### config.mk
export PLATFORM = ihp-sg13g2
export DESIGN_NAME = video_mem_scheduler
export DESIGN_NICKNAME = d
export VERILOG_FILES = /design/src/rtl/vga_mem_pkg.sv /design/src/rtl/sync_delay_pipe.sv /design/src/rtl/video_mem_scheduler.sv
export SDC_FILE = /design/constraint.sdc
export NUM_CORES = 1
export LEC_CHECK = 0
export ABC_CLOCK_PERIOD_IN_PS = 3250
export BUFFER_PORTS_ARGS = -buffer_cell sg13g2_buf_4
export CORE_MARGIN = 20
export CORE_UTILIZATION = 47
export CTS_BUF_LIST = sg13g2_buf_8
export DETAILED_ROUTE_END_ITERATION = 10
export GPL_TIMING_DRIVEN = 1
export HOLD_SLACK_MARGIN = 0.03
export PLACE_DENSITY_LB_ADDON = 0.3
export SLEW_MARGIN = 10
export SYNTH_ARGS = -nofsm -noshare
export SYNTH_HDL_FRONTEND = slang
export SYNTH_SLANG_ARGS = --single-unit
### constraint.sdc
create_clock -name in_vga_clk -period 3.25 [get_ports in_vga_clk]
set_clock_uncertainty 0.1 [all_clocks]
set_input_delay 0.4875 -clock in_vga_clk [delete_from_list [all_inputs] [get_ports in_vga_clk]]
set_output_delay 0.4875 -clock in_vga_clk [all_outputs]
set_load 0.05 [all_outputs]
### src/rtl/vga_mem_pkg.sv
// rtl/vga_mem_pkg.sv - shared widths, frame size and host FSM encoding for the frame-buffer scheduler
package vga_mem_pkg;

  localparam int DATA_W_DEF   = 8;
  localparam int ADDR_W_DEF   = 19;
  localparam int FB_DEPTH_DEF = 307200;

  // Host access sequencing: one issue slot, then two slots waiting on the RAM read pipe
  typedef enum logic [1:0] {
    HOST_IDLE = 2'b00,
    HOST_WAIT = 2'b01,
    HOST_DONE = 2'b10
  } host_state_t;

  // Reset value of the {blank_n, h_sync, v_sync} bundle: blanked, syncs inactive (high)
  localparam logic [2:0] SYNC_RESET_VAL = 3'b011;

endpackage

### src/rtl/sync_delay_pipe.sv
// rtl/sync_delay_pipe.sv - fixed-depth register pipe used to align sync/blank with pixel data
module sync_delay_pipe #(
  parameter int               DEPTH     = 2,
  parameter int               WIDTH     = 3,
  parameter logic [WIDTH-1:0] RESET_VAL = '0
) (
  input  logic             in_clk,
  input  logic             in_reset,
  input  logic [WIDTH-1:0] in_data,
  output logic [WIDTH-1:0] out_data
);

  logic [WIDTH-1:0] stage [DEPTH];

  // Shift the bundle one stage per clock; reset loads the inactive pattern everywhere
  always_ff @(posedge in_clk or posedge in_reset) begin
    if (in_reset) begin
      for (int i = 0; i < DEPTH; i++) stage[i] <= RESET_VAL;
    end else begin
      stage[0] <= in_data;
      for (int i = 1; i < DEPTH; i++) stage[i] <= stage[i-1];
    end
  end

  assign out_data = stage[DEPTH-1];

endmodule

### src/rtl/video_mem_scheduler.sv
// rtl/video_mem_scheduler.sv - single-port frame-buffer arbiter: display scan-out first, host in blanking
module video_mem_scheduler
  import vga_mem_pkg::*;
#(
  parameter int DATA_W   = DATA_W_DEF,
  parameter int ADDR_W   = ADDR_W_DEF,
  parameter int FB_DEPTH = FB_DEPTH_DEF
) (
  input  logic              in_vga_clk,
  input  logic              in_reset,
  input  logic              in_blank_n,
  input  logic              in_h_sync,
  input  logic              in_v_sync,
  input  logic              in_host_req,
  input  logic              in_host_we,
  input  logic [ADDR_W-1:0] in_host_addr,
  input  logic [DATA_W-1:0] in_host_wdata,
  output logic              out_host_ack,
  output logic [DATA_W-1:0] out_host_rdata,
  output logic              out_mem_en,
  output logic              out_mem_we,
  output logic [ADDR_W-1:0] out_mem_addr,
  output logic [DATA_W-1:0] out_mem_wdata,
  input  logic [DATA_W-1:0] in_mem_rdata,
  output logic [DATA_W-1:0] out_pix_data,
  output logic              out_blank_n_d,
  output logic              out_h_sync_d,
  output logic              out_v_sync_d
);

  localparam logic [ADDR_W-1:0] DISP_LAST = ADDR_W'(FB_DEPTH - 1);

  host_state_t       host_state;
  logic              host_we_q;
  logic [ADDR_W-1:0] disp_addr;
  logic [2:0]        sync_q;
  logic [2:0]        sync_d;
  logic              pix_valid_q;
  logic              disp_slot;
  logic              host_slot;

  // Active video owns the RAM outright; the host only gets a slot while blanked and idle
  assign disp_slot = in_blank_n;
  assign host_slot = !in_blank_n && in_host_req && (host_state == HOST_IDLE);

  // RAM command registers: one issuer per edge, address/data hold on idle slots
  always_ff @(posedge in_vga_clk or posedge in_reset) begin
    if (in_reset) begin
      out_mem_en    <= 1'b0;
      out_mem_we    <= 1'b0;
      out_mem_addr  <= '0;
      out_mem_wdata <= '0;
    end else if (disp_slot) begin
      out_mem_en   <= 1'b1;
      out_mem_we   <= 1'b0;
      out_mem_addr <= disp_addr;
    end else if (host_slot) begin
      out_mem_en    <= 1'b1;
      out_mem_we    <= in_host_we;
      out_mem_addr  <= in_host_addr;
      out_mem_wdata <= in_host_wdata;
    end else begin
      out_mem_en <= 1'b0;
      out_mem_we <= 1'b0;
    end
  end

  // Scan-out address: frame sync restarts it, otherwise it advances once per active pixel
  always_ff @(posedge in_vga_clk or posedge in_reset) begin
    if (in_reset) begin
      disp_addr <= '0;
    end else if (!in_v_sync) begin
      disp_addr <= '0;
    end else if (in_blank_n) begin
      disp_addr <= (disp_addr == DISP_LAST) ? '0 : disp_addr + 1'b1;
    end
  end

  // Host FSM: issue, wait out the RAM latency, then ack (and capture read data)
  always_ff @(posedge in_vga_clk or posedge in_reset) begin
    if (in_reset) begin
      host_state     <= HOST_IDLE;
      host_we_q      <= 1'b0;
      out_host_ack   <= 1'b0;
      out_host_rdata <= '0;
    end else begin
      out_host_ack <= 1'b0;
      case (host_state)
        HOST_IDLE: begin
          if (host_slot) begin
            host_state <= HOST_WAIT;
            host_we_q  <= in_host_we;
          end
        end
        HOST_WAIT: host_state <= HOST_DONE;
        HOST_DONE: begin
          out_host_ack <= 1'b1;
          if (!host_we_q) out_host_rdata <= in_mem_rdata;
          host_state <= HOST_IDLE;
        end
        default: host_state <= HOST_IDLE;
      endcase
    end
  end

  // Sample syncs alongside the RAM command, then track which read slots carry a pixel
  always_ff @(posedge in_vga_clk or posedge in_reset) begin
    if (in_reset) begin
      sync_q       <= SYNC_RESET_VAL;
      pix_valid_q  <= 1'b0;
      out_pix_data <= '0;
    end else begin
      sync_q       <= {in_blank_n, in_h_sync, in_v_sync};
      pix_valid_q  <= sync_q[2];
      out_pix_data <= pix_valid_q ? in_mem_rdata : '0;
    end
  end

  // Two further stages bring the sampled syncs level with the captured pixel
  sync_delay_pipe #(
    .DEPTH     (2),
    .WIDTH     (3),
    .RESET_VAL (SYNC_RESET_VAL)
  ) u_sync_pipe (
    .in_clk   (in_vga_clk),
    .in_reset (in_reset),
    .in_data  (sync_q),
    .out_data (sync_d)
  );

  assign out_blank_n_d = sync_d[2];
  assign out_h_sync_d  = sync_d[1];
  assign out_v_sync_d  = sync_d[0];

endmodule

==> results of run 1 <==
kinds of logic after synthesis:
| logic type | count (synthesis) | share of synthesized area, % |
|---|---|---|
| AO/OA/AOI/OAI | 45 | 7.88 |
| XOR/XNOR | 15 | 3.90 |
| buffers and inverters | 36 | 3.87 |
| flip-flops | 77 | 67.6 |
| multiplexers | 17 | 5.52 |
| AND/OR/NAND/NOR | 69 | 11.3 |
flip-flops by register name, summed over array words and instances (netlist names):
signal	flops
disp_addr	19
out_mem_addr	19
out_host_rdata	8
out_mem_wdata	8
out_pix_data	8
sync_q	3
u_sync_pipe.out_data	3
host_state	2
u_sync_pipe.stage	2
host_we_q	1
out_host_ack	1
out_mem_en	1
out_mem_we	1
pix_valid_q	1
how the worst min path moves through the flow:
stage                                          end  slack, ns  cells past startpoint
floorplan                    pix_valid_q$_DFF_PP0_       0.08                      0
global placement             pix_valid_q$_DFF_PP0_       0.08                      0
detailed placement  u_sync_pipe.stage[3]$_DFF_PP1_       0.09                      0
CTS                 u_sync_pipe.stage[3]$_DFF_PP1_       0.09                      0
global route        u_sync_pipe.stage[3]$_DFF_PP1_       0.09                      0
finish              u_sync_pipe.stage[3]$_DFF_PP1_       0.09                      0
layout make-up:
type | instances | area (µm²) | area share [%]
Sequential cell | 77 | 3770 | 51.0
Multi-Input combinational cell | 146 | 1600 | 21.6
Timing Repair Buffer | 113 | 1470 | 19.9
Clock buffer | 17 | 401 | 5.42
Inverter | 26 | 142 | 1.91
Clock inverter | 3 | 16.3 | 0.221
routing by layer:
layer   routed length, µm  vias up  share of wire (%)  GRT usage [%]
Metal5                  0        -                  0              0
Metal4                106        0                1.0              0
Metal2               6150     1001                 58           18.6
Metal1                  -     1186                  -              -
Metal3               4260       20                 41           9.60
power breakdown:
part | switching, µW | internal, µW
combinational | 220 | 154
clock | 237 | 382
sequential | 32.0 | 1400
total | 489 | 1940
worst max-delay path: cells and delay by family:
kind | cells | cell delay, ns
AO/OA/AOI/OAI | 1 | 0.09
AND/OR/NAND/NOR | 4 | 0.81
buffers and inverters | 1 | 0.09
metrics by stage:
stage	util (%)	total power, µW	area [µm²]
4_1_cts	64.5	2450	7400
5_1_grt	64.5	2500	7400
3_5_place_dp	60.8	1820	6980
3_3_place_gp	60.8	1820	6980
2_1_floorplan	-	1660	5580
6_report	64.5	2430	7400
cell usage in the layout, fill, tap and decap left out, drive strengths merged:
cell	Yosys	layout
xnor2	15	15
nand3	4	4
inv	26	29
and3	1	1
nand2b	1	1
mux2	17	17
nor2	20	20
nor3	2	2
and2	13	13
o21ai	22	22
nor2b	3	3
nor4	5	5
nand2	11	11
dfrbpq	77	77
a22oi	18	18
a21oi	5	5
buf	10	130
nand4	8	8
or2	1	1
==> out/results.ini, run 1 <==
[outcome]
outcome = complete, but fails checks
violations = fanout limit

[placement]
gp_congestion = 0.487
place_inst = 362
post-place-ws_ns = 1.54
numPortBuffers = 90
hpwl_um = 8540

[grt]
grt_start_max_net_pins = 17
overflow = 0
grt_use_total_pct = 6.78
grt_first_pass_wirelength_um = 16300
grt_pass1_vias = 2354
antenna_found_initial = 0

[logic_synthesis]
yosysMostFrequentCell = dfrbpq_1
synthesis.area_um2 = 5580
synth_area_leaders = dfrbpq_1 (68%), mux2_1 (5.5%), xnor2_1 (3.9%)
ys_top_cells_by_count = dfrbpq_1 (77), inv_1 (26), o21ai_1 (22)
synth_flop_cell = dfrbpq_1
synth.avg_cell_area_um2 = 21.6
synth_largest_area_cell = dfrbpq_1
synth-seq-cells = 77
ys_warn_count = 1
synthCells = 259
syn_nets = 301
yosysUniqueCellTypes = 21
yosysSeqAreaShare_pct = 67.6
yosysTopAreaCellShare_pct = 67.6

[worst_setup_path]
rr_startpoint = disp_addr[5]$_DFFE_PP0P_
worstPathArrival_ns = 1.47
required_ns = 3.25
critPathSlowestCell = nor4_2
critical_path_class = in -> reg
r2r_slack_ns = 1.84
reg2regPathDepth = 5
max_stage_delay_ns = 0.33
path_cells = buf_4 > nand3_1 > nor4_2 > and3_1 > nand4_1 > a21oi_1
r2r-end = disp_addr[18]$_DFFE_PP0P_
start_kind = input port
critPathCaptureType = flip-flop
timing.critical_path.to = disp_addr[18]$_DFFE_PP0P_
startpoint = in_blank_n
cp_max_fo = 8

[drt]
vias_per_cell = 5.78
drtPass1Iterations = 4
ant_nets = 0
avgRoutedWirePerCell_um = 27.5
drc = 0
drtIter0Drc = 127
finalWirelength_um = 10500
detailroute.via_count = 2207

[cts]
ctsHoldBuffers = 0
cts_resized = 0
cts_max_level = 4
cts.path.max_buffers = 2
cts.sinks = 77
tritoncts = done
root_buffer = buf_8
insertion_delay_ns = 0.22
cts_buffers = 17
cts_setup_buffers = 0
clkSlewWorstSetupHoldPaths_ns = 0.03

[layout]
antenna_cells = 0
nets = 423
syn2layout_area_growth_pct = 32.5
drive_gt1_share_pct = 28.8
nFillCells = 540
fin_cells = 382

[timing]
max_slew_margin_pct = 82.4
max_slew.worst_pin.slew_ns = 0.441
final.period_utilization_pct = 45.3
setup_viol = 0
setup-tns-final_ns = 0
drv_fanout = 1
min_period_ns = 1.47
rsz0062_at_grt = no
hold_slack_ns = 0.0908
drv_slew = 0
max_freq_mhz = 679
hold_viol_final = 0
fin_ws_ns = 1.78

[flow_run]
cap_violations = 0

[floorplan]
core-area_um2 = 11500
n_tap_cell = 0
num_io_pins = 91
row_count = 28
die_w_um = 149
fp.dieH_um = 149
initial_utilization_pct = 48.6
dieArea_um2 = 22200

[pwr]
ir_worst_vdd_v = 0.00312
p_per_area_nw_per_um2 = 328
p_leak_uw = 0.314

[hold_path]
worstHoldStart = sync_q[0]$_DFF_PP1_
worstHoldPathType = reg -> reg

(Power assumes the default switching activity.)
==> run 2, diff against run 1 <==
--- a/config.mk
+++ b/config.mk
@@ -5,7 +5,7 @@
 export SDC_FILE = /design/constraint.sdc
 export NUM_CORES = 1
 export LEC_CHECK = 0
-export ABC_CLOCK_PERIOD_IN_PS = 3250
+export ABC_CLOCK_PERIOD_IN_PS = 1180
 export BUFFER_PORTS_ARGS = -buffer_cell sg13g2_buf_4
 export CORE_MARGIN = 20
 export CORE_UTILIZATION = 47
==> constraint.sdc (replaced) <==
create_clock -name in_vga_clk -period 1.18 [get_ports in_vga_clk]
set_clock_uncertainty 0.1 [all_clocks]
set_input_delay 0.177 -clock in_vga_clk [delete_from_list [all_inputs] [get_ports in_vga_clk]]
set_output_delay 0.177 -clock in_vga_clk [all_outputs]
set_load 0.05 [all_outputs]
==> run 2 against run 1 <==
- the run still ends with fanout limit unresolved
- sequential power grew to 2.8 times the previous value
- final cell count grew 14%
- register-to-register slack worse by 1.8 ns
- clock power grew to 2.9 times the previous value
- sequential share of layout area shrank 3.9 points
- final area increased by 8.5%
- critical endpoint is now disp_addr[15]$_DFFE_PP0P_
==> out/results.ini, run 2 (synthesis results as in run 1) <==
[grt]
overflow = 0
grt_first_pass_wirelength_um = 16900
grt_pass1_vias = 2370
grt_start_max_net_pins = 17
antenna_found_initial = 0
grt_use_total_pct = 7.10

[outcome]
outcome = complete, but fails checks
violations = fanout limit

[cts]
clkSlewWorstSetupHoldPaths_ns = 0.03
cts_max_level = 4
insertion_delay_ns = 0.23
cts.path.max_buffers = 2
cts.sinks = 77
root_buffer = buf_8
cts_buffers = 17
tritoncts = done

[pwr]
p_leak_uw = 0.290
p_clk_share_pct = 26.3
p_per_area_nw_per_um2 = 854
p_sw_uw = 1440
seq_power_share_pct = 57.7
internal_power_uw = 5420
ir_worst_vdd_v = 0.0128
combPwrFrac_pct = 16.0
switching_share_pct = 21.0

[layout]
drive_gt1_share_pct = 30.6
fin_util_pct = 69.9
layout_commonest_cell = buf_4
top_regs = disp_addr: 19 flops, out_mem_addr: 19 flops
nets = 464
syn2layout_area_growth_pct = 43.8
antenna_cells = 0
nFillCells = 491
final_cell_mix = buf_4 (92), dfrbpq_1 (73), inv_1 (40)

[drt]
drc = 0
ant_nets = 0
drtPass1Iterations = 4
finalWirelength_um = 11300
drtIter0Drc = 107
avgRoutedWirePerCell_um = 25.9
vias_per_cell = 5.46
detailroute.via_count = 2373

[timing]
hold_slack_ns = 0.0422
setup_viol = 0
max_slew_margin_pct = 91.3
rsz0062_at_grt = yes
drv_fanout = 1
max_slew.worst_pin.slew_ns = 0.219
min_period_ns = 1.14
max_freq_mhz = 876
setup-tns-final_ns = 0
hold_viol_final = 0
final.period_utilization_pct = 96.7
drv_slew = 0

[floorplan]
die_w_um = 149
core-area_um2 = 11500
fp.dieH_um = 149
num_io_pins = 91
dieArea_um2 = 22200
row_count = 28
n_tap_cell = 0
initial_utilization_pct = 48.6

[hold_path]
worstHoldPathType = in -> reg

[worst_setup_path]
start_kind = flip-flop
critPathCaptureType = flip-flop
critical_path_class = reg -> reg
cp_max_fo = 8
worstPathArrival_ns = 1.13
required_ns = 1.17

[placement]
hpwl_um = 8540
numPortBuffers = 90
gp_congestion = 0.481

[flow_run]
cap_violations = 0

[run 2: changes by cell type in the layout (fill, tap and decap cells not counted), sizes merged]
| cell | delta |
|---|---|
| buf | +24 |
| dlygate4sd3 | +17 |
| inv | +12 |
[run 2: worst paths after layout]
path,from,end,slack [ns],cells after the start
worst max register to register,disp_addr[0]$_DFFE_PP0P_,disp_addr[15]$_DFFE_PP0P_,0.04,6
min in group asynchronous,in_reset,out_mem_addr[17]$_DFFE_PP0P_,0.14,2
worst min register to register,sync_q[2]$_DFF_PP0_,pix_valid_q$_DFF_PP0_,0.09,0
worst min-delay path,in_blank_n,sync_q[2]$_DFF_PP0_,0.04,2
worst max-delay path,disp_addr[0]$_DFFE_PP0P_,disp_addr[15]$_DFFE_PP0P_,0.04,6
max in group asynchronous,in_reset,out_pix_data[4]$_DFF_PP0_,0.47,4
[run 2: final cells by class]
cell class,count,area [µm²],share of cell area [%]
Clock inverter,15,81.6,1.02
Multi-Input combinational cell,146,1620,20.2
Timing Repair Buffer,154,2010,25.0
Clock buffer,17,401,4.99
Inverter,26,143,1.78
Sequential cell,77,3780,47.1
[run 2: power groups by stage]
stage | Clock, µW | Combinational, µW | Sequential [µW]
after global placement | 0 | 1060 | 3980
after global routing | 1940 | 1150 | 3980
after CTS | 1840 | 1100 | 3960
final | 1810 | 1100 | 3950
after floorplan | 0 | 203 | 4360
after detailed placement | 0 | 1070 | 3990
[run 2: per-layer routing]
metal | track usage (%) | vias up | wire [µm] | share of wire (%)
Metal5 | 0 | - | 0 | 0
Metal4 | 0.106 | 0 | 251 | 2.2
Metal3 | 9.94 | 36 | 4580 | 41
Metal2 | 19.6 | 1057 | 6440 | 57
Metal1 | - | 1280 | - | -
[run 2: worst max-delay path, stage by stage (launching register included)]
cell and delay, ns:
dfrbpq_2 0.21, nand3_1 0.11, nor4_2 0.10, buf_2 0.15, and3_1 0.14, nand3_1 0.10, a21oi_1 0.10
[run 2: metrics by stage]
stage                     cells  cell area (µm²)  worst slack (ns)  total power, µW
after global routing        435             8030           -0.0163             7070
final                       435             8030            0.0387             6860
after detailed placement    383             7220           -0.0189             5060
after CTS                   428             7910           0.00808             6900
after global placement      383             7220            0.0165             5040
after floorplan             259             5590            0.0187             4560
[run 2: what timing repair did]
action	CTS	global route
gates resized for setup	0	8
endpoints found under the setup margin	0	17
endpoints found under the hold margin	13	4
setup buffers	0	3
hold buffers	13	4
==> run 3, diff against run 2 <==
--- a/config.mk
+++ b/config.mk
@@ -8,7 +8,7 @@
 export ABC_CLOCK_PERIOD_IN_PS = 1180
 export BUFFER_PORTS_ARGS = -buffer_cell sg13g2_buf_4
 export CORE_MARGIN = 20
-export CORE_UTILIZATION = 47
+export CORE_UTILIZATION = 48
 export CTS_BUF_LIST = sg13g2_buf_8
 export DETAILED_ROUTE_END_ITERATION = 10
 export GPL_TIMING_DRIVEN = 1
==> run 3 against run 2 <==
- combinational power is essentially flat
- register-to-register slack got worse by 0.02 ns
- routed wire length rose by 2.2%
- the flow still finishes with violations (fanout limit)
- core utilization rose by 2.7 points
- worst setup slack lost 0.021 ns
- global-route usage increased by 0.097 points
- fmax decreased by 1.8%
- non-clock buffer count decreased by 1
==> out/results.ini, run 3 (synthesis results as in run 1) <==
[worst_setup_path]
critPathSlowestCell = dfrbpq_1
required_ns = 1.17
path_cells = inv_1 > nor4_2 > buf_4 > and3_1 > nand3_1 > a21oi_1
critPathBufInv = 2
start_kind = flip-flop
worstPathArrival_ns = 1.16
max_stage_delay_ns = 0.22
critical_path_class = reg -> reg
cp_max_fo = 8
crit_family = simple AND/OR/NAND/NOR gates
critPathCaptureType = flip-flop

[placement]
hpwl_um = 8880
post-place-ws_ns = -0.0278
numPortBuffers = 90
gp_congestion = 0.516

[drt]
drtIter0Drc = 166
ant_nets = 0
vias_per_cell = 5.47
avgRoutedWirePerCell_um = 26.5
drtPass1Iterations = 4
drc = 0
finalWirelength_um = 11500
detailroute.via_count = 2374

[pwr]
internal_power_uw = 5410
p_clk_share_pct = 26.3
p_sw_uw = 1440
p_leak_uw = 0.259
combPwrFrac_pct = 16.0
p_per_area_nw_per_um2 = 859
seq_power_share_pct = 57.8
ir_worst_vdd_v = 0.00694
switching_share_pct = 21.0

[cts]
insertion_delay_ns = 0.22
cts_buffers = 17
cts.path.max_buffers = 2
cts.sinks = 77
clkSlewWorstSetupHoldPaths_ns = 0.03
root_buffer = buf_8
tritoncts = done
cts_max_level = 4

[layout]
final_cell_mix = buf_4 (92), dfrbpq_1 (75), inv_1 (40)
nets = 463
antenna_cells = 0
syn2layout_area_growth_pct = 42.7
drive_gt1_share_pct = 30.9
layout_commonest_cell = buf_4
top_regs = disp_addr: 19 flops, out_mem_addr: 19 flops
nFillCells = 466

[timing]
max_freq_mhz = 860
fin_ws_ns = 0.0176
drv_slew = 0
max_slew_margin_pct = 90.8
final.period_utilization_pct = 98.5
rsz0062_at_grt = yes
max_slew.worst_pin.slew_ns = 0.231
drv_fanout = 1
hold_viol_final = 0
hold_slack_ns = 0.0518
setup_viol = 0
min_period_ns = 1.16

[outcome]
outcome = complete, but fails checks
violations = fanout limit

[grt]
grt_pass1_vias = 2459
overflow = 0
antenna_found_initial = 0
grt_start_max_net_pins = 17
grt_use_total_pct = 7.20
grt_first_pass_wirelength_um = 17000

[floorplan]
fp.dieH_um = 148
die_w_um = 148
row_count = 27
core-area_um2 = 11000
dieArea_um2 = 21900
initial_utilization_pct = 50.9
num_io_pins = 91
n_tap_cell = 0

[flow_run]
cap_violations = 0

[hold_path]
worstHoldPathType = in -> reg

-- run 3: changes by cell type in the layout (fill, tap and decap cells not counted), moves of 2 or more --
cell / previous run / this run
buf_2: 10 / 14
buf_8: 20 / 18
dfrbpq_1: 73 / 75
dfrbpq_2: 4 / 2
dlygate4sd3_1: 17 / 15
-- run 3: per-layer routing --
layer / routed length, µm / GRT usage, % / up-vias
Metal4: 145 / 0 / 0
Metal2: 6840 / 19.9 / 1055
Metal3: 4530 / 10.2 / 34
Metal1: - / - / 1285
Metal5: 0 / 0 / -
-- run 3: repair_timing --
item                                    in CTS  in global routing
hold endpoints to repair                    10                  5
pin swaps                                    6                  9
cloned                                       0                  0
setup buffers                                1                  3
hold buffers                                10                  5
endpoints found under the setup margin       3                 15
resized for setup                            1                  5
-- run 3: worst register-to-register path: stages, from the launching register on --
cell and delay (ns):
dfrbpq_1 0.22, inv_1 0.08, nor4_2 0.14, buf_4 0.15, and3_1 0.14, nand3_1 0.11
a21oi_1 0.10
-- run 3: worst paths after layout --
check	depth (start not counted)	to	from	slack (ns)
hold / removal	2	out_mem_wdata[7]$_DFFE_PP0P_	in_host_wdata[7]	0.05
max in group asynchronous	4	out_host_rdata[7]$_DFFE_PP0P_	in_reset	0.51
setup reg to reg	6	disp_addr[15]$_DFFE_PP0P_	disp_addr[9]$_DFFE_PP0P_	0.02
hold reg to reg	0	pix_valid_q$_DFF_PP0_	sync_q[2]$_DFF_PP0_	0.09
min in group asynchronous	2	out_mem_addr[17]$_DFFE_PP0P_	in_reset	0.11
setup / recovery	6	disp_addr[15]$_DFFE_PP0P_	disp_addr[9]$_DFFE_PP0P_	0.02
-- run 3: area by class of cell --
cell class	count	area, µm²	area share [%]
Timing Repair Buffer	153	1960	24.5
Multi-Input combinational cell	146	1610	20.2
Sequential cell	77	3780	47.4
Clock inverter	15	81.6	1.02
Clock buffer	17	401	5.03
Inverter	26	143	1.80
-- run 3: power by group through the flow --
stage | registers, µW | logic (µW) | clock network, µW
CTS | 3960 | 1100 | 1820
global placement | 3980 | 1050 | 0
global route | 3970 | 1150 | 1920
detailed placement | 3990 | 1070 | 0
finish | 3960 | 1090 | 1800
floorplan | 4360 | 203 | 0
-- run 3: metrics by stage --
step                      cell area (µm²)  cells  utilization, %  power [µW]  TNS, ns
final                                7970    434            72.6        6850        0
after floorplan                      5590    259               -        4560        0
after CTS                            7850    426            71.5        6870        0
after detailed placement             7190    383            65.6        5060  -0.0936
after global placement               7190    383            65.6        5030        0
after global routing                 7970    434            72.6        7050   -0.124
